This design was run with modified .lib files in place of the original ASAP7 PDK's. Gate delays, capacitances and power were changed (see the excerpt below), so these are not the results of the original ASAP7. The PDK's .lef, .gds and wire RC files are unchanged.

[src/rtl/pc_unit.sv]
// Program counter unit: the fetch address register with trap/redirect/pending priority,
// deferral of redirects while the pipeline is held, target alignment and a handshake counter.
module pc_unit #(
  parameter int                WIDTH        = 32,
  parameter logic [WIDTH-1:0]  RESET_VECTOR = '0,
  parameter int                INST_BYTES   = 4,
  parameter int                CNT_WIDTH    = 32
) (
  input  logic                 clk,
  input  logic                 reset,
  input  logic                 stall,
  input  logic                 redirect_valid,
  input  logic [WIDTH-1:0]     redirect_target,
  input  logic                 trap_valid,
  input  logic [WIDTH-1:0]     trap_target,
  input  logic                 fetch_ready,
  output logic                 fetch_valid,
  output logic [WIDTH-1:0]     fetch_pc,
  output logic                 redirect_pending,
  output logic                 misalign_err,
  output logic [CNT_WIDTH-1:0] fetch_count
);

  localparam logic [WIDTH-1:0] ALIGN_MASK = WIDTH'(INST_BYTES - 1);
  localparam logic [WIDTH-1:0] PC_STEP    = WIDTH'(INST_BYTES);

  typedef enum logic [0:0] {IDLE = 1'b0, RUN = 1'b1} state_t;

  state_t                 state_r;
  state_t                 state_next_s;
  logic                   fetch_valid_r;
  logic                   fetch_valid_next_s;
  logic [WIDTH-1:0]       fetch_pc_r;
  logic [WIDTH-1:0]       fetch_pc_next_s;
  logic                   pending_r;
  logic                   pending_next_s;
  logic [WIDTH-1:0]       pending_tgt_r;
  logic [WIDTH-1:0]       pending_tgt_next_s;
  logic                   misalign_r;
  logic                   misalign_next_s;
  logic [CNT_WIDTH-1:0]   fetch_count_r;
  logic                   hs_s;
  logic                   can_change_s;

  function automatic logic [WIDTH-1:0] align_f(input logic [WIDTH-1:0] tgt);
    align_f = tgt & ~ALIGN_MASK;
  endfunction

  function automatic logic misaligned_f(input logic [WIDTH-1:0] tgt);
    misaligned_f = |(tgt & ALIGN_MASK);
  endfunction

  assign hs_s         = fetch_valid_r & fetch_ready;
  assign can_change_s = ~stall & (~fetch_valid_r | fetch_ready);

  // State register
  always_ff @(posedge clk or posedge reset) begin
    if (reset) begin
      state_r <= IDLE;
    end else begin
      state_r <= state_next_s;
    end
  end

  // Next-state: leave IDLE on the first edge out of reset, then stay in RUN
  always_comb begin
    state_next_s = state_r;
    case (state_r)
      IDLE:    state_next_s = RUN;
      RUN:     state_next_s = RUN;
      default: state_next_s = IDLE;
    endcase
  end

  // FSM output: fetch_valid is registered alongside the state it belongs to
  always_comb begin
    fetch_valid_next_s = 1'b0;
    case (state_next_s)
      IDLE:    fetch_valid_next_s = 1'b0;
      RUN:     fetch_valid_next_s = 1'b1;
      default: fetch_valid_next_s = 1'b0;
    endcase
  end

  // PC selection: trap beats everything; redirects apply only when the request may change
  always_comb begin
    fetch_pc_next_s    = fetch_pc_r;
    pending_next_s     = pending_r;
    pending_tgt_next_s = pending_tgt_r;
    misalign_next_s    = 1'b0;
    if (trap_valid) begin
      fetch_pc_next_s = align_f(trap_target);
      pending_next_s  = 1'b0;
      misalign_next_s = misaligned_f(trap_target);
    end else if (redirect_valid && can_change_s) begin
      fetch_pc_next_s = align_f(redirect_target);
      pending_next_s  = 1'b0;
      misalign_next_s = misaligned_f(redirect_target);
    end else if (redirect_valid) begin
      pending_tgt_next_s = align_f(redirect_target);
      pending_next_s     = 1'b1;
      misalign_next_s    = misaligned_f(redirect_target);
    end else if (pending_r && can_change_s) begin
      fetch_pc_next_s = pending_tgt_r;
      pending_next_s  = 1'b0;
    end else if (hs_s && !stall) begin
      fetch_pc_next_s = fetch_pc_r + PC_STEP;
    end else begin
      fetch_pc_next_s = fetch_pc_r;
    end
  end

  // Datapath and output registers
  always_ff @(posedge clk or posedge reset) begin
    if (reset) begin
      fetch_valid_r <= 1'b0;
      fetch_pc_r    <= RESET_VECTOR;
      pending_r     <= 1'b0;
      pending_tgt_r <= '0;
      misalign_r    <= 1'b0;
      fetch_count_r <= '0;
    end else begin
      fetch_valid_r <= fetch_valid_next_s;
      fetch_pc_r    <= fetch_pc_next_s;
      pending_r     <= pending_next_s;
      pending_tgt_r <= pending_tgt_next_s;
      misalign_r    <= misalign_next_s;
      if (hs_s) begin
        fetch_count_r <= fetch_count_r + CNT_WIDTH'(1);
      end else begin
        fetch_count_r <= fetch_count_r;
      end
    end
  end

  assign fetch_valid      = fetch_valid_r;
  assign fetch_pc         = fetch_pc_r;
  assign redirect_pending = pending_r;
  assign misalign_err     = misalign_r;
  assign fetch_count      = fetch_count_r;

endmodule

[config.mk]
export PLATFORM = asap7
export DESIGN_NAME = pc_unit
export DESIGN_NICKNAME = d
export VERILOG_FILES = /design/src/rtl/pc_unit.sv
export SDC_FILE = /design/constraint.sdc
export NUM_CORES = 1
export LEC_CHECK = 0
export ABC_AREA = 1
export BUFFER_PORTS_ARGS = -buffer_cell BUFx4_ASAP7_75t_R
export CAP_MARGIN = 20
export CORE_ASPECT_RATIO = 2
export CORE_MARGIN = 1.5
export CORE_UTILIZATION = 25
export CORNER = TC
export DETAILED_ROUTE_END_ITERATION = 12
export PLACE_DENSITY = 0.42
export SLEW_MARGIN = 20
export SYNTH_ARGS = -nofsm -noshare
export SYNTH_HDL_FRONTEND = slang
export SYNTH_SLANG_ARGS = --single-unit
export TC_NLDM_LIB_FILES = /design/modified/asap7sc7p5t_AO_RVT_TT_nldm_211120.lib /design/modified/asap7sc7p5t_INVBUF_RVT_TT_nldm_220122.lib /design/modified/asap7sc7p5t_OA_RVT_TT_nldm_211120.lib /design/modified/asap7sc7p5t_SIMPLE_RVT_TT_nldm_211120.lib /design/modified/asap7sc7p5t_SEQ_RVT_TT_nldm_220123.lib
[constraint.sdc]
# times in ps, capacitances in fF
create_clock -name clk -period 260 [get_ports clk]
set_input_delay 0 -clock clk [delete_from_list [all_inputs] [get_ports clk]]
set_output_delay 0 -clock clk [all_outputs]
set_load 1 [all_outputs]
[asap7_excerpts/config.mk]
# From asap7/config.mk (excerpt)
# A value set with ?= is a default, which the design's own settings replace.
export DONT_USE_CELLS          = *x1p*_ASAP7* *xp*_ASAP7*
export DONT_USE_CELLS          += SDF* ICG*
export IO_PLACER_H             ?= M4
export IO_PLACER_V             ?= M5
export PLACE_DENSITY ?= 0.60
export MIN_ROUTING_LAYER       ?= M2
export MIN_CLK_ROUTING_LAYER   ?= M4
export MAX_ROUTING_LAYER       ?= M7
[asap7_excerpts/tech.lef]
# From asap7/lef/asap7_tech_1x_201209.lef (excerpt)
LAYER M1
  TYPE ROUTING ;
  DIRECTION VERTICAL ;
  PITCH 0.036 ;
  WIDTH 0.018 ;
END M1
LAYER M2
  TYPE ROUTING ;
  DIRECTION HORIZONTAL ;
  WIDTH 0.018 ;
  PITCH 0.045 0.036 ;
END M2
LAYER M3
  TYPE ROUTING ;
  DIRECTION VERTICAL ;
  PITCH 0.036 ;
  WIDTH 0.018 ;
END M3
LAYER M4
  TYPE ROUTING ;
  DIRECTION HORIZONTAL ;
  PITCH 0.048 ;
  WIDTH 0.024 ;
END M4
LAYER M5
  TYPE ROUTING ;
  DIRECTION VERTICAL ;
  PITCH 0.048 ;
  WIDTH 0.024 ;
END M5
LAYER M6
  TYPE ROUTING ;
  DIRECTION HORIZONTAL ;
  PITCH 0.064 ;
  WIDTH 0.032 ;
END M6
LAYER M7
  TYPE ROUTING ;
  DIRECTION VERTICAL ;
  PITCH 0.064 ;
  WIDTH 0.032 ;
  TYPE ROUTING ;
  DIRECTION VERTICAL ;
END M7
# From asap7/lef/asap7sc7p5t_28_R_1x_220121a.lef (excerpt)
SITE asap7sc7p5t
  CLASS CORE ;
  SIZE 0.054 BY 0.270 ;
END asap7sc7p5t
[asap7_excerpts/setRC.tcl]
# From asap7/setRC.tcl (excerpt)
# Resistance in kohm and capacitance in fF, per um of wire. Final timing uses extracted values instead.
set_layer_rc -layer M2 -resistance 4.62311E-02 -capacitance 1.84542E-01
set_layer_rc -layer M3 -resistance 3.63251E-02 -capacitance 1.53955E-01
set_layer_rc -layer M4 -resistance 2.03083E-02 -capacitance 1.89434E-01
set_layer_rc -layer M5 -resistance 1.93005E-02 -capacitance 1.71593E-01
set_layer_rc -layer M6 -resistance 1.18619E-02 -capacitance 1.76146E-01
set_layer_rc -layer M7 -resistance 1.25311E-02 -capacitance 1.47030E-01
set_wire_rc -signal -resistance 3.23151E-02 -capacitance 1.73323E-01
set_wire_rc -clock -resistance 5.13971E-02 -capacitance 1.44549E-01
[asap7_excerpts/modified/cells.lib]
/* modified .lib: these are not the original PDK's values */
/* An excerpt, not the whole library; the values are the modified ones that the flow read. Cells:
   for some kinds of gate, the type with the most total area after synthesis of run 1. Some cells of
   the worst setup path after synthesis of run 1 are included. Some of that path's arcs have their
   delay table, with only the index points near the path's slews and loads. Where several tables fit
   an arc's edges, the slowest sets its delay; tables that set no delay on this path are left out.
   Further tables are examples, with their first few index points only. All files have the units and
   conditions of the first. Other cells, attributes and tables are omitted. */
/* /design/modified/asap7sc7p5t_AO_RVT_TT_nldm_211120.lib (modified) */
library (asap7sc7p5t_AO_RVT_TT_nldm_211120) {
  delay_model : table_lookup;
  capacitive_load_unit (1,ff);
  leakage_power_unit : "1pW";
  time_unit : "1ps";
  voltage_unit : "1V";
  nom_voltage : 0.7;
  lu_table_template (delay_template_7x7_x1) {
    variable_1 : input_net_transition;
    variable_2 : total_output_net_capacitance;
  }
  power_lut_template (power_template_7x7_x1) {
    variable_1 : input_transition_time;
    variable_2 : total_output_net_capacitance;
  }
  cell (AO21x1_ASAP7_75t_R) {
    area : 0.08748;
    leakage_power () {
      value : 109.2;
    }
    pin (Y) {
      direction : output;
      function : "(A1 * A2) + (B)";
      max_capacitance : 46.08;
      internal_power () {
        related_pin : "B";
        when : "(!A1 * !A2)";
        rise_power (power_template_7x7_x1) {
          index_1 ("5, 10, 20");
          index_2 ("0.72, 1.44");
          values ( \
            "0.16879, 0.17556", \
            "0.161843, 0.168231", \
            "0.155036, 0.16042" \
          );
        }
      }
    }
    pin (A1) {
      direction : input;
      capacitance : 0.517103;
      rise_capacitance : 0.517103;
      fall_capacitance : 0.509155;
    }
    pin (A2) {
      direction : input;
      capacitance : 0.530119;
      rise_capacitance : 0.530119;
      fall_capacitance : 0.529737;
    }
    pin (B) {
      direction : input;
      capacitance : 0.530785;
      rise_capacitance : 0.524994;
      fall_capacitance : 0.530785;
    }
  }
  cell (AOI21x1_ASAP7_75t_R) {
    area : 0.11664;
    pin (Y) {
      direction : output;
      function : "(!A1 * !B) + (!A2 * !B)";
      max_capacitance : 23.04;
      timing () {
        related_pin : "B";
        timing_sense : negative_unate;
        timing_type : combinational;
        when : "(A1 * !A2)";
        cell_rise (delay_template_7x7_x1) {
          index_1 ("10, 20");
          index_2 ("0.72, 1.44");
          values ( \
            "9.63836, 12.0542", \
            "12.2021, 14.6969" \
          );
        }
      }
    }
    pin (A1) {
      direction : input;
      capacitance : 1.03464;
      rise_capacitance : 1.02191;
      fall_capacitance : 1.03464;
    }
    pin (A2) {
      direction : input;
      capacitance : 0.895859;
      rise_capacitance : 0.895859;
      fall_capacitance : 0.895092;
    }
    pin (B) {
      direction : input;
      capacitance : 1.05496;
      rise_capacitance : 1.05496;
      fall_capacitance : 1.05313;
    }
  }
}
/* /design/modified/asap7sc7p5t_INVBUF_RVT_TT_nldm_220122.lib (modified) */
library (asap7sc7p5t_INVBUF_RVT_TT_nldm_211120) {
  lu_table_template (delay_template_7x7_x1) {
    variable_1 : input_net_transition;
    variable_2 : total_output_net_capacitance;
  }
  cell (BUFx2_ASAP7_75t_R) {
    area : 0.0729;
    leakage_power () {
      value : 69.5773;
    }
    pin (Y) {
      direction : output;
      function : "A";
      max_capacitance : 92.16;
    }
    pin (A) {
      direction : input;
      capacitance : 0.491537;
      rise_capacitance : 0.491537;
      fall_capacitance : 0.491492;
    }
  }
  cell (BUFx4f_ASAP7_75t_R) {
    area : 0.11664;
    pin (Y) {
      direction : output;
      function : "A";
      max_capacitance : 184.32;
      timing () {
        related_pin : "A";
        timing_sense : positive_unate;
        timing_type : combinational;
        cell_fall (delay_template_7x7_x1) {
          index_1 ("5, 10");
          index_2 ("5.76, 11.52");
          values ( \
            "12.7642, 15.9873", \
            "13.8254, 17.0622" \
          );
        }
      }
    }
    pin (A) {
      direction : input;
      capacitance : 0.923855;
      rise_capacitance : 0.923855;
      fall_capacitance : 0.92345;
    }
  }
  cell (INVx1_ASAP7_75t_R) {
    area : 0.04374;
    leakage_power () {
      value : 40.4155;
    }
    pin (Y) {
      direction : output;
      function : "!A";
      max_capacitance : 46.08;
    }
    pin (A) {
      direction : input;
      capacitance : 0.570334;
      rise_capacitance : 0.570334;
      fall_capacitance : 0.570075;
    }
  }
  cell (INVx4_ASAP7_75t_R) {
    area : 0.08748;
    pin (Y) {
      direction : output;
      function : "!A";
      max_capacitance : 184.32;
      timing () {
        related_pin : "A";
        timing_sense : negative_unate;
        timing_type : combinational;
        cell_rise (delay_template_7x7_x1) {
          index_1 ("20, 40");
          index_2 ("2.88, 5.76");
          values ( \
            "10.3617, 13.9031", \
            "13.9166, 18.792" \
          );
        }
      }
    }
    pin (A) {
      direction : input;
      capacitance : 2.14953;
      rise_capacitance : 2.14921;
      fall_capacitance : 2.14953;
    }
  }
}
/* /design/modified/asap7sc7p5t_OA_RVT_TT_nldm_211120.lib (modified) */
library (asap7sc7p5t_OA_RVT_TT_nldm_211120) {
  lu_table_template (delay_template_7x7_x1) {
    variable_1 : input_net_transition;
    variable_2 : total_output_net_capacitance;
  }
  power_lut_template (power_template_7x7_x1) {
    variable_1 : input_transition_time;
    variable_2 : total_output_net_capacitance;
  }
  cell (OAI21x1_ASAP7_75t_R) {
    area : 0.11664;
    leakage_power () {
      value : 105.064;
    }
    pin (Y) {
      direction : output;
      function : "(!A1 * !A2) + (!B)";
      max_capacitance : 46.08;
      internal_power () {
        related_pin : "B";
        when : "(!A1 * A2)";
        rise_power (power_template_7x7_x1) {
          index_1 ("5, 10");
          index_2 ("0.72, 1.44");
          values ( \
            "0.513424, 0.518939", \
            "0.498469, 0.508456" \
          );
        }
      }
    }
    pin (A1) {
      direction : input;
      capacitance : 1.13465;
      rise_capacitance : 1.13465;
      fall_capacitance : 1.11899;
    }
    pin (A2) {
      direction : input;
      capacitance : 0.971547;
      rise_capacitance : 0.971547;
      fall_capacitance : 0.97147;
    }
    pin (B) {
      direction : input;
      capacitance : 1.2757;
      rise_capacitance : 1.27352;
      fall_capacitance : 1.2757;
    }
  }
  cell (OAI22x1_ASAP7_75t_R) {
    area : 0.1458;
    pin (Y) {
      direction : output;
      function : "(!A1 * !A2) + (!B1 * !B2)";
      max_capacitance : 46.08;
      timing () {
        related_pin : "A1";
        timing_sense : negative_unate;
        timing_type : combinational;
        when : "(!A2 * B1 * !B2)";
        cell_rise (delay_template_7x7_x1) {
          index_1 ("10, 20");
          index_2 ("0.72, 1.44");
          values ( \
            "9.37138, 11.7725", \
            "11.2206, 13.841" \
          );
        }
      }
    }
    pin (A1) {
      direction : input;
      capacitance : 1.09168;
      rise_capacitance : 1.0753;
      fall_capacitance : 1.09168;
    }
    pin (A2) {
      direction : input;
      capacitance : 1.23236;
      rise_capacitance : 1.23236;
      fall_capacitance : 1.23042;
    }
    pin (B1) {
      direction : input;
      capacitance : 0.998323;
      rise_capacitance : 0.99661;
      fall_capacitance : 0.998323;
    }
    pin (B2) {
      direction : input;
      capacitance : 1.14423;
      rise_capacitance : 1.14423;
      fall_capacitance : 1.12843;
    }
  }
}
/* /design/modified/asap7sc7p5t_SIMPLE_RVT_TT_nldm_211120.lib (modified) */
library (asap7sc7p5t_SIMPLE_RVT_TT_nldm_211120) {
  lu_table_template (delay_template_7x7_x1) {
    variable_1 : input_net_transition;
    variable_2 : total_output_net_capacitance;
  }
  cell (AND2x2_ASAP7_75t_R) {
    area : 0.08748;
    leakage_power () {
      value : 124.322;
    }
    pin (Y) {
      direction : output;
      function : "(A * B)";
      max_capacitance : 92.16;
    }
    pin (A) {
      direction : input;
      capacitance : 0.357661;
      rise_capacitance : 0.357661;
      fall_capacitance : 0.347876;
    }
    pin (B) {
      direction : input;
      capacitance : 0.389478;
      rise_capacitance : 0.389258;
      fall_capacitance : 0.389478;
    }
  }
  cell (AND2x4_ASAP7_75t_R) {
    area : 0.1458;
    pin (Y) {
      direction : output;
      function : "(A * B)";
      max_capacitance : 184.32;
      timing () {
        related_pin : "B";
        timing_sense : positive_unate;
        timing_type : combinational;
        cell_fall (delay_template_7x7_x1) {
          index_1 ("10, 20, 40");
          index_2 ("2.88, 5.76");
          values ( \
            "15.9625, 18.4148", \
            "18.8682, 21.3153", \
            "23.9286, 26.4263" \
          );
        }
      }
    }
    pin (A) {
      direction : input;
      capacitance : 0.756887;
      rise_capacitance : 0.756887;
      fall_capacitance : 0.740104;
    }
    pin (B) {
      direction : input;
      capacitance : 0.729949;
      rise_capacitance : 0.729233;
      fall_capacitance : 0.729949;
    }
  }
  cell (NAND2x1_ASAP7_75t_R) {
    area : 0.08748;
    leakage_power () {
      value : 66.6019;
    }
    pin (Y) {
      direction : output;
      function : "(!A) + (!B)";
      max_capacitance : 46.08;
      timing () {
        related_pin : "A";
        timing_sense : negative_unate;
        timing_type : combinational;
        cell_rise (delay_template_7x7_x1) {
          index_1 ("5, 10");
          index_2 ("0.72, 1.44");
          values ( \
            "9.96202, 12.8076", \
            "11.6088, 14.5478" \
          );
        }
      }
    }
    pin (A) {
      direction : input;
      capacitance : 0.901067;
      rise_capacitance : 0.901067;
      fall_capacitance : 0.868114;
    }
    pin (B) {
      direction : input;
      capacitance : 0.901201;
      rise_capacitance : 0.899847;
      fall_capacitance : 0.901201;
    }
  }
  cell (NOR2x1_ASAP7_75t_R) {
    area : 0.08748;
    leakage_power () {
      value : 82.0628;
    }
    pin (Y) {
      direction : output;
      function : "(!A * !B)";
      max_capacitance : 46.08;
      timing () {
        related_pin : "A";
        timing_sense : negative_unate;
        timing_type : combinational;
        cell_rise (delay_template_7x7_x1) {
          index_1 ("5, 10, 20");
          index_2 ("0.72, 1.44");
          values ( \
            "8.83134, 11.501", \
            "10.2621, 12.9529", \
            "12.5337, 15.5278" \
          );
        }
      }
    }
    pin (A) {
      direction : input;
      capacitance : 0.851156;
      rise_capacitance : 0.819182;
      fall_capacitance : 0.851156;
    }
    pin (B) {
      direction : input;
      capacitance : 0.864603;
      rise_capacitance : 0.864603;
      fall_capacitance : 0.862503;
    }
  }
  cell (OR2x2_ASAP7_75t_R) {
    area : 0.08748;
    leakage_power () {
      value : 114.141;
    }
    pin (Y) {
      direction : output;
      function : "(A) + (B)";
      max_capacitance : 92.16;
      timing () {
        related_pin : "A";
        timing_sense : positive_unate;
        timing_type : combinational;
        cell_rise (delay_template_7x7_x1) {
          index_1 ("5, 10");
          index_2 ("1.44, 2.88");
          values ( \
            "11.0272, 13.0379", \
            "12.0786, 14.0988" \
          );
        }
      }
    }
    pin (A) {
      direction : input;
      capacitance : 0.440844;
      rise_capacitance : 0.431048;
      fall_capacitance : 0.440844;
    }
    pin (B) {
      direction : input;
      capacitance : 0.453065;
      rise_capacitance : 0.453065;
      fall_capacitance : 0.452016;
    }
  }
  cell (TIEHIx1_ASAP7_75t_R) {
    area : 0.04374;
    leakage_power () {
      value : 0.561173;
    }
    pin (H) {
      direction : output;
      function : "1";
    }
  }
  cell (XOR2x2_ASAP7_75t_R) {
    area : 0.16038;
    leakage_power () {
      value : 150.756;
    }
    pin (Y) {
      direction : output;
      function : "(A * !B) + (!A * B)";
      max_capacitance : 92.16;
      timing () {
        related_pin : "A";
        timing_sense : positive_unate;
        timing_type : combinational;
        when : "!B";
        cell_rise (delay_template_7x7_x1) {
          index_1 ("5, 10");
          index_2 ("1.44, 2.88");
          values ( \
            "17.246, 20.1708", \
            "18.1491, 21.072" \
          );
        }
      }
    }
    pin (A) {
      direction : input;
      capacitance : 0.976087;
      rise_capacitance : 0.889496;
      fall_capacitance : 0.976087;
    }
    pin (B) {
      direction : input;
      capacitance : 1.03035;
      rise_capacitance : 1.03035;
      fall_capacitance : 1.0222;
    }
  }
}
/* /design/modified/asap7sc7p5t_SEQ_RVT_TT_nldm_220123.lib (modified) */
library (asap7sc7p5t_SEQ_RVT_TT_nldm_220123) {
  lu_table_template (delay_template_7x7) {
    variable_1 : input_net_transition;
    variable_2 : total_output_net_capacitance;
  }
  power_lut_template (passive_power_template_7x1) {
    variable_1 : input_transition_time;
  }
  cell (DFFASRHQNx1_ASAP7_75t_R) {
    area : 0.37908;
    leakage_power () {
      value : 178.904;
    }
    pin (QN) {
      direction : output;
      function : "IQN";
      max_capacitance : 46.08;
      timing () {
        related_pin : "CLK";
        timing_sense : non_unate;
        timing_type : rising_edge;
        cell_fall (delay_template_7x7) {
          index_1 ("5, 10");
          index_2 ("2.88, 5.76");
          values ( \
            "55.1172, 66.1291", \
            "56.5352, 67.5471" \
          );
        }
      }
    }
    pin (CLK) {
      direction : input;
      capacitance : 0.333287;
      rise_capacitance : 0.333287;
      fall_capacitance : 0.331989;
      internal_power () {
        when : "(!D * !RESETN * !SETN * !QN)";
        rise_power (passive_power_template_7x1) {
          index_1 ("5, 10");
          values ( \
            "0.395181, 0.39088" \
          );
        }
      }
    }
    pin (D) {
      direction : input;
      capacitance : 0.404409;
      rise_capacitance : 0.404409;
      fall_capacitance : 0.402304;
    }
    pin (RESETN) {
      direction : input;
      capacitance : 0.532649;
      rise_capacitance : 0.532649;
      fall_capacitance : 0.530873;
    }
    pin (SETN) {
      direction : input;
      capacitance : 0.777204;
      rise_capacitance : 0.775613;
      fall_capacitance : 0.777204;
    }
    ff (IQN,IQNN) {
      clear : "!SETN";
      clocked_on : "CLK";
      next_state : "!D";
      preset : "!RESETN";
    }
  }
}
# results with the modified .lib
# Cells and area after synthesis of run 1, for the excerpt's cell types
[synth_cell_usage]
columns = ["lib_cell", "count", "area_um2"]
rows = [
  ["DFFASRHQNx1", 95, 36.013],
  ["OAI21x1", 60, 6.998],
  ["AO21x1", 77, 6.736],
  ["AOI21x1", 52, 6.065],
  ["OR2x2", 69, 6.036],
  ["NOR2x1", 63, 5.511],
  ["XOR2x2", 32, 5.132],
  ["INVx1", 70, 3.062],
  ["NAND2x1", 22, 1.925],
  ["BUFx2", 21, 1.531],
  ["AND2x2", 11, 0.962],
  ["OAI22x1", 6, 0.875],
  ["AND2x4", 2, 0.292],
  ["BUFx4f", 2, 0.233],
  ["INVx4", 2, 0.175],
  ["TIEHIx1", 1, 0.044],
  ["types not in the excerpt (18)", 127, 13.064],
  ["all cells", 712, 94.653],
]

# Slew, load and delay along the worst setup path after synthesis of run 1
# OpenSTA, ideal clock, no wires.
[synth_launch]
path_type = "reg-to-reg"
launch_clock_arrival_ps = 0.0
[synth_arcs]
columns = ["lib_cell", "arc", "edges", "input_transition_ps", "output_load_fF", "arc_delay_ps", "out_arrival_ps"]
rows = [
  ["DFFASRHQNx1", "CLK->QN", "rise->fall", 0.0, 3.03, 54.3, 54.3],
  ["INVx4", "A->Y", "fall->rise", 32.1, 2.92, 12.6, 66.8],
  ["AOI21x1", "A1->Y", "rise->fall", 13.9, 6.06, 21.5, 88.3],
  ["AND2x4", "B->Y", "fall->fall", 34.8, 1.68, 21.6, 109.9],
  ["BUFx6f", "A->Y", "fall->fall", 6.8, 7.36, 12.3, 122.2],
  ["BUFx6f", "A->Y", "fall->fall", 8.1, 5.61, 11.9, 134.0],
  ["BUFx4f", "A->Y", "fall->fall", 6.9, 10.22, 15.7, 149.7],
  ["AOI21x1", "B->Y", "fall->rise", 13.4, 1.02, 11.5, 161.2],
  ["AOI21x1", "A1->Y", "rise->fall", 14.3, 1.09, 9.8, 171.0],
  ["OAI22x1", "A1->Y", "fall->rise", 11.4, 0.40, 8.6, 179.6],
]
[synth_capture]
arrival_time_ps = 179.6
required_ps = 239.9
setup_slack_ps = 60.3

# results with the modified .lib
==> metrics, run 1 <==
Register Area=36.0 µm²; Total Routed Length=2920 µm; Clk Latency, worst-skew pair=34 ps; starting DRC count in detailed routing=99; via count=7524; CTS clock-pin slew for the worst setup and hold paths=12 ps; Worst Hold Class=input port to flip-flop; max-cap violation count=0; sequential share of the synthesized area=38.0%; Clock Path Buffers=2; setup repair bufs after CTS=0; nets=1128; CP delay by family, top=compound AO/OA/AOI/OAI gates; static leakage=0.0663 µW; Critical Path RT=280 ps; Critical Path Fanout Max=31; pre-CTS WS=38.8 ps; Post-Syn Area=94.7 µm²; post-DR vias/cell=5.95; Synth top area share=38.0%; DR pass1 iterations=3; hold_sp=redirect_target[20]; Crit Reg-Reg Endpoint=fetch_pc[14]; Die Footprint=511 µm²; Cells after Synth=712; worst path cell trace=INVx4, AOI21x1, NOR2x2, NOR2x2, BUFx6f, OAI21x1, OAI22x1, BUFx2; area of the multi-input gates=51.7 µm²; most frequent CP cell=NOR2x2; clk sinks=95; share of cells above drive strength 1=41.6%; vias in the first global route=7427; gpl congestion=0.553; Routed Antenna Nets=0; Highest Clock Rate=4260 MHz; total power draw=1640 µW; Overflow after GRT=0; slew at the pin with the worst max-slew slack=105 ps; largest net degree at the start of global routing=42; Pwr Density=12800 nW/µm²; Global Route Usage Sum=7.00%; Syn Area/Cell=0.133 µm²; initial core utilization=25.3%; clk_skew=2.44 ps; IO Pins=137; global-route wire length before repair=4390 µm; run status=complete, no violations; Final HPWL DP=2250 µm; CTS buffer count=9; flops & latches, synth=95; hold path cells=4; PnR worst setup slack=25.3 ps; Die H=30.5 µm; flop-to-flop setup slack=25 ps; CTS H-tree lvls=3; RSZ-0062 raised after global routing=no; Max stage delay on crit path=57 ps; CTS root buf=BUFx8; Yosys warning total=1; synth cell count leaders=95 x DFFASRHQNx1, 77 x AO21x1, 70 x INVx1, 69 x OR2x2, 63 x NOR2x1; Synth area leaders=DFFASRHQNx1 38%, OAI21x1 7.4%, AO21x1 7.1%, AOI21x1 6.4%, OR2x2 6.4%; CP Data Arrival Time=255 ps; Final Slew Violations=0; Top FF cell, synth=DFFASRHQNx1; diodes inserted=0; WS Path Type=flip-flop to flip-flop; WL per Instance=2.31 µm; CP endpoint kind=flip-flop; cell taking the most area after synthesis=DFFASRHQNx1; Worst slew margin=67.3%; worst reg-to-reg path cell count=8; Core Area=374 µm²; crit path time final=235 ps; reg-to-reg startpoint=fetch_valid; Fin Setup TNS=0 ps; crit start category=flip-flop; Hold Vio Cnt, Final=0; top-count cell post-synth=DFFASRHQNx1; VDD IR max=3380 µV; P&R area growth vs syn=35.4%; row cnt=101; Final Cycle Share=90.3%; buffer and inverter count on the worst path=3; DRC=0; CTS tree=done; fillers=1938; Async S/R FF share, synth=100%; Die Span X=16.8 µm; Netlist cell types=34; Worst Hold End=pending_tgt_r[20]; Crit-path slowest cell=DFFASRHQNx1; PortBufs=134; Final setup viols=0
[metrics by stage]
stage / cells / instance area (µm²) / util (%) / hold slack (ps)
after global placement: 1127 / 117 / 31.3 / 21.3
final: 1264 / 128 / 34.3 / 4.00
after floorplan: 808 / 98.9 / - / 4.46
after CTS: 1264 / 128 / 34.3 / 1.53
after global routing: 1264 / 128 / 34.3 / 1.29
after detailed placement: 1127 / 117 / 31.3 / 21.4
[worst max path at each step]
stage / startpoint / slack (ps) / endpoint / depth (start not counted)
6_report: fetch_valid / 25 / fetch_pc[14] / 8
5_1_grt: fetch_valid / 16 / fetch_pc[14] / 8
4_1_cts: fetch_valid / 35 / fetch_pc[14] / 8
3_5_place_dp: fetch_valid / 39 / fetch_pc[27] / 8
3_3_place_gp: fetch_valid / 42 / fetch_pc[29] / 8
2_1_floorplan: fetch_valid / 60 / fetch_pc[11] / 9
[metal layers]
layer | GRT usage (%) | vias to the layer above | wire, µm
M1 | - | 2942 | -
M2 | 13.7 | 4249 | 1070
M3 | 15.8 | 280 | 1580
M4 | 2.13 | 53 | 188
M5 | 2.13 | 0 | 84
M6 | 0 | 0 | 0
M7 | 0 | - | 0
[tightest hold or removal path, stage by stage]
cell,delay [ps]
BUFx2,9
BUFx4,15
BUFx2,11
AO21x1,15
[report_power, final]
group	internal (µW)	switching (µW)	leakage [µW]
Clock	195	130	0.00157
Combinational	362	216	0.0542
Sequential	665	70.8	0.0105
[registers in the layout (all words and copies together) (netlist names)]
| register | cells |
|---|---|
| fetch_count | 32 |
| fetch_pc | 30 |
| fetch_valid | 1 |
| misalign_err | 1 |
| pending_tgt_r | 30 |
| redirect_pending | 1 |
[layout by cell type, fill, tap and decap left out, types with 55 or more instances in the layout]
cell type,instances
INVx1,69
BUFx4,134
AO21x1,77
NOR2x1,63
OR3x1,55
OR2x2,69
BUFx2,123
TIEHIx1,96
DFFASRHQNx1,95
OAI21x1,60
[cells by family after synthesis]
kind of cell	Yosys count	share of synthesized area (%)
and+or+nand+nor	254	24.7
other	2	0.0924
xor gates and xnor gates	32	5.42
buffers and inverters	112	7.26
AOI/OAI and AO/OA	217	24.5
DFF	95	38.0
[final cells by class]
class	count	share of cell area [%]
inverters	77	2.76
clock inverters	1	0.0569
repair buffers	274	19.1
flip-flops and latches	95	28.1
multi-input cells	503	40.3
well taps	202	4.60
tie cells	98	3.34
clock buffers	14	1.72
[repair_timing]
action / 4_1_cts / 5_1_grt
resized for setup: 0 / 0
endpoints found under the hold margin: 87 / 0
setup endpoints to repair: 0 / 0
hold buffers: 122 / 0
Power figures use the tool's default switching activity.
==> run 2: changes to the inputs <==
RECOVER_POWER = 25   (was default)
SKIP_CTS_REPAIR_TIMING = 1   (was default)
# results with the modified .lib
==> run 2 against run 1 <==
Net effect: clock-buffer cell count stayed put; cell count stayed put; non-clock buffer count stayed put; die area stayed put; largest power group unchanged; setup slack better by 1.1 ps; register-to-register slack hardly changed; sequential share of layout area hardly changed; clock power hardly changed; sequential power hardly changed; cell area hardly changed; total power hardly changed; combinational power hardly changed.
==> metrics, run 2 (synthesis gave the netlist of run 1 again) <==
Clk Latency, worst-skew pair=34 ps (about the same); initial core utilization=25.3% (unchanged); Core Area=374 µm² (unchanged); Pwr Density=12800 nW/µm² (about the same); DR pass1 iterations=3 (unchanged); CTS clock-pin slew for the worst setup and hold paths=11 ps (about the same); largest net degree at the start of global routing=42 (unchanged); IO Pins=137 (unchanged); PortBufs=134 (unchanged); fillers=1938 (unchanged); CTS H-tree lvls=3 (unchanged); max-cap violation count=0 (unchanged); Largest register FFs=32 (unchanged); vias in the first global route=6767 (-8.9%); row cnt=101 (unchanged); Critical Path Fanout Max=31 (unchanged); global-route wire length before repair=4230 µm (-3.7%); CP endpoint kind=flip-flop; VDD IR max=3390 µV (+0.17%); Die Footprint=511 µm² (unchanged); Worst Hold Class=input port to flip-flop; commonest non-fill, non-tap cell in the layout=BUFx4; Global Route Usage Sum=6.83% (-0.17 points); P&R area growth vs syn=35.3% (about the same); Routed Antenna Nets=0 (unchanged); crit start category=flip-flop; Die Span X=16.8 µm (unchanged); Final setup viols=0 (unchanged); Total Routed Length=2930 µm (+0.34%); clk sinks=95 (unchanged); Fin Setup TNS=0 ps (unchanged); nets=1128 (unchanged); dpl cell area=117 µm² (unchanged); total power draw=1640 µW (about the same); Post-Layout Cell Count=1264 (unchanged); final instance area=128 µm² (about the same); Worst slew margin=43.2% (-24 points); crit path time final=234 ps (-1.14 ps); Highest Clock Rate=4280 MHz (+0.49%); diodes inserted=0 (unchanged); gpl congestion=0.553 (unchanged); Final Cycle Share=89.8% (-0.44 points); starting DRC count in detailed routing=88 (-11%); WS Path Type=flip-flop to flip-flop; slew at the pin with the worst max-slew slack=182 ps (+76.9 ps); clk_skew=2.51 ps (+0.0740 ps); Critical Path RT=280 ps (about the same); DRC=0 (unchanged); share of cells above drive strength 1=41.5% (-0.094 points); static leakage=0.0662 µW (-0.16%); via count=7558 (+0.45%); CP Data Arrival Time=254 ps (about the same); RSZ-0062 raised after global routing=no; post-DR vias/cell=5.98 (+0.45%); CTS buffer count=9 (unchanged); run status=complete, no violations; placed cells=1127 (unchanged); Hold Vio Cnt, Final=0 (unchanged); Overflow after GRT=0 (unchanged); Die H=30.5 µm (unchanged); CTS root buf=BUFx8; CTS tree=done; WL per Instance=2.32 µm (+0.34%); Core Util, Final=34.2% (about the same); Final Slew Violations=0 (unchanged); Final HPWL DP=2250 µm (unchanged); Clock Path Buffers=2 (unchanged); most frequent cells in the layout=134 x BUFx4, 125 x BUFx2, 96 x TIEHIx1
run 2: cell count changes in the layout (fill, tap and decap cells not counted):
cell / before / now
BUFx2: 123 / 125
BUFx3: 12 / 11
BUFx6f: 6 / 5
INVx1: 69 / 70
INVx2: 6 / 5
run 2: final cells by class:
cell class | count | area [µm²] | share of cell area, %
Timing Repair Buffer | 274 | 24.4 | 19.1
Clock inverter | 1 | 0.0729 | 0.0569
Tap cell | 202 | 5.89 | 4.60
Clock buffer | 14 | 2.20 | 1.72
Sequential cell | 95 | 36.0 | 28.1
Tie cell | 98 | 4.29 | 3.35
Multi-Input combinational cell | 503 | 51.7 | 40.4
Inverter | 77 | 3.53 | 2.75
run 2: routing by layer:
metal	vias to the layer above	wire length (µm)	track usage [%]
M3	284	1590	15.3
M6	0	0	0
M7	-	0	0
M1	2942	-	-
M2	4277	1070	13.3
M5	0	85	2.19
M4	55	189	2.27
run 2: path summary, 6_finish.rpt:
kind,slack [ps],end,from,cells past startpoint
setup / recovery,26,fetch_pc[19],fetch_valid,8
hold / removal,4,pending_tgt_r[28],redirect_target[28],4
setup reg to reg,26,fetch_pc[19],fetch_valid,8
hold reg to reg,52,fetch_count[4],fetch_count[4],1
max in group asynchronous,120,pending_tgt_r[8],reset,5
min in group asynchronous,29,fetch_count[30],reset,4
run 2: power by group:
| part | switching, µW | leakage, µW | internal [µW] |
|---|---|---|---|
| registers | 70.7 | 0.0105 | 665 |
| clock network | 130 | 0.00157 | 195 |
| logic | 216 | 0.0541 | 362 |
| total | 417 | 0.0662 | 1220 |
run 2: metrics by stage:
step	setup WS, ps	hold WS (ps)
final	26.4	3.99
after detailed placement	38.8	21.4
after global routing	17.9	1.32
after global placement	42.1	21.3
after CTS	39.0	-18.6
after floorplan	60.3	4.46
run 2: worst max-delay path, stage by stage, from the launching register on:
cell and delay (ps):
DFFASRHQNx1 57, INVx4 11, AOI21x1 28, NOR2x2 19, NOR2x2 17, BUFx6f 19, OAI21x1 20, OAI21x1 12
BUFx2 11
==> run 3: changes to the inputs <==
BUFFER_PORTS_ARGS = -buffer_cell BUFx2_ASAP7_75t_R   (was -buffer_cell BUFx4_ASAP7_75t_R)
# results with the modified .lib
==> run 3 against run 2 <==
Net effect: global-route usage is essentially flat; clock skew rose by 0.81 ps; hold slack lost 3.6 ps.
==> metrics, run 3 (synthesis gave the netlist of run 1 again) <==
Die Span X=16.8 µm (unchanged); CTS tree=done; Overflow after GRT=0 (unchanged); flop-to-flop setup slack=26 ps (about the same); run status=complete, no violations; Hold Vio Cnt, Final=0 (unchanged); slew at the pin with the worst max-slew slack=285 ps (+104 ps); share of cells above drive strength 1=42.6% (+1.1 points); Total Routed Length=2970 µm (+1.3%); RSZ-0062 raised after global routing=no; Final Slew Violations=0 (unchanged); post-DR vias/cell=5.99 (+0.12%); gpl congestion=0.551 (-0.34%); DR pass1 iterations=2 (-1); Crit Reg-Reg Endpoint=fetch_pc[28]; Worst Hold Class=input port to flip-flop; CTS clock-pin slew for the worst setup and hold paths=14 ps (+2 ps); worst path cell trace=INVx4, AOI21x1, AND2x4, BUFx6f, AO21x1, AOI21x1, NOR2x1, OAI21x1, BUFx2; VDD IR max=4300 µV (+27%); initial core utilization=25.3% (unchanged); starting DRC count in detailed routing=86 (-2.3%); Die Footprint=511 µm² (unchanged); CP Data Arrival Time=255 ps (+2 ps); global-route wire length before repair=4200 µm (-0.50%); Fin Setup TNS=0 ps (unchanged); Largest register FFs=32 (unchanged); crit start category=flip-flop; Final HPWL DP=2260 µm (+0.80%); Crit-path slowest cell=DFFASRHQNx1; largest net degree at the start of global routing=96 (+130%); Global Route Usage Sum=6.86% (+0.027 points); row cnt=101 (unchanged); pre-CTS WS=36.4 ps (-2.39 ps); hold path cells=4 (unchanged); Clk Latency, worst-skew pair=35 ps (about the same); Critical Path Fanout Max=21 (-32%); CTS buffer count=9 (unchanged); clk sinks=95 (unchanged); static leakage=0.0627 µW (-5.2%); Routed Antenna Nets=0 (unchanged); CP endpoint kind=flip-flop; Pwr Density=12700 nW/µm² (-0.44%); WS Path Type=flip-flop to flip-flop; clk_skew=3.33 ps (+0.815 ps); Die H=30.5 µm (unchanged); commonest non-fill, non-tap cell in the layout=BUFx2; Worst Hold End=pending_tgt_r[25]; via count=7687 (+1.7%); most frequent cells in the layout=277 x BUFx2, 96 x TIEHIx1, 95 x DFFASRHQNx1; Highest Clock Rate=4280 MHz (about the same); DRC=0 (unchanged); Worst slew margin=10.8% (-32 points); max-cap violation count=0 (unchanged); CTS root buf=BUFx8; vias in the first global route=6771 (+0.059%); Clock Path Buffers=2 (unchanged); CTS H-tree lvls=3 (unchanged); Core Area=374 µm² (unchanged); reg-to-reg startpoint=fetch_valid; worst reg-to-reg path cell count=9 (+1); Max stage delay on crit path=58 ps (about the same); PnR worst setup slack=26.4 ps (-0.0724 ps); PortBufs=134 (unchanged); most frequent CP cell=AOI21x1; hold_sp=redirect_target[25]; Final Cycle Share=89.9% (about the same); Critical Path RT=282 ps (+2 ps); nets=1149 (+1.9%); Final setup viols=0 (unchanged); diodes inserted=0 (unchanged); fillers=1944 (+0.31%); IO Pins=137 (unchanged); WL per Instance=2.31 µm (-0.32%); P&R area growth vs syn=32.7%; crit path time final=234 ps (+0.0724 ps)
## run 3: cell types whose count changed in the layout (fill, tap and decap cells not counted)
cell | before | now
BUFx4 | 134 | 0
BUFx5 | 2 | 0
INVx4 | 2 | 3
BUFx4f | 1 | 2
BUFx2 | 125 | 277
BUFx3 | 11 | 15
BUFx6f | 5 | 4
INVx3 | 1 | 0
## run 3: layer usage
metal / part of all wire (%) / global-route usage (%) / routed length [µm]
M7: 0 / 0 / 0
M6: 0 / 0 / 0
M5: 2.9 / 2.19 / 85
M4: 6.1 / 2.39 / 182
M3: 55 / 15.4 / 1620
M2: 36 / 13.1 / 1080
## run 3: worst max-delay path by stage
| stage | cells after the start | end | startpoint |
|---|---|---|---|
| 6_report | 9 | fetch_pc[28] | fetch_valid |
| 3_3_place_gp | 8 | fetch_pc[29] | fetch_valid |
| 3_5_place_dp | 8 | fetch_pc[27] | fetch_valid |
| 4_1_cts | 8 | fetch_pc[25] | fetch_valid |
| 2_1_floorplan | 9 | fetch_pc[11] | fetch_valid |
| 5_1_grt | 9 | fetch_pc[28] | fetch_valid |
## run 3: layout make-up
type | count | area [µm²] | share of cell area (%)
clock inverter | 1 | 0.0875 | 0.0697
tap | 202 | 5.89 | 4.69
multi-input combinational | 503 | 51.7 | 41.2
inverter | 77 | 3.53 | 2.81
tie | 98 | 4.29 | 3.41
timing repair buffer | 295 | 22.0 | 17.5
clock buffer | 13 | 2.08 | 1.66
sequential | 95 | 36.0 | 28.7
## run 3: report_power, final
| part | leakage, µW | switching, µW | internal, µW |
|---|---|---|---|
| registers | 0.0105 | 70.0 | 665 |
| logic | 0.0507 | 220 | 331 |
| clock network | 0.00151 | 128 | 183 |
## run 3: metrics by stage
step                power (µW)  std cells  area [µm²]  utilization, %  hold slack (ps)
floorplan                 1120        808        98.9               -             4.46
CTS                       1560       1143         115            30.9            -22.4
global route              1660       1284         126            33.6            -2.53
finish                    1600       1284         126            33.6            0.391
detailed placement        1250       1129         113            30.3             17.0
global placement          1250       1129         113            30.3             16.8
## run 3: worst max-delay path: cells and delay by family, from the launching register on
kind                   cells  cell delay [ps]
AO/OA/AOI/OAI              4               67
buffers and inverters      3               41
AND/OR/NAND/NOR            2               41
flip-flops                 1               58
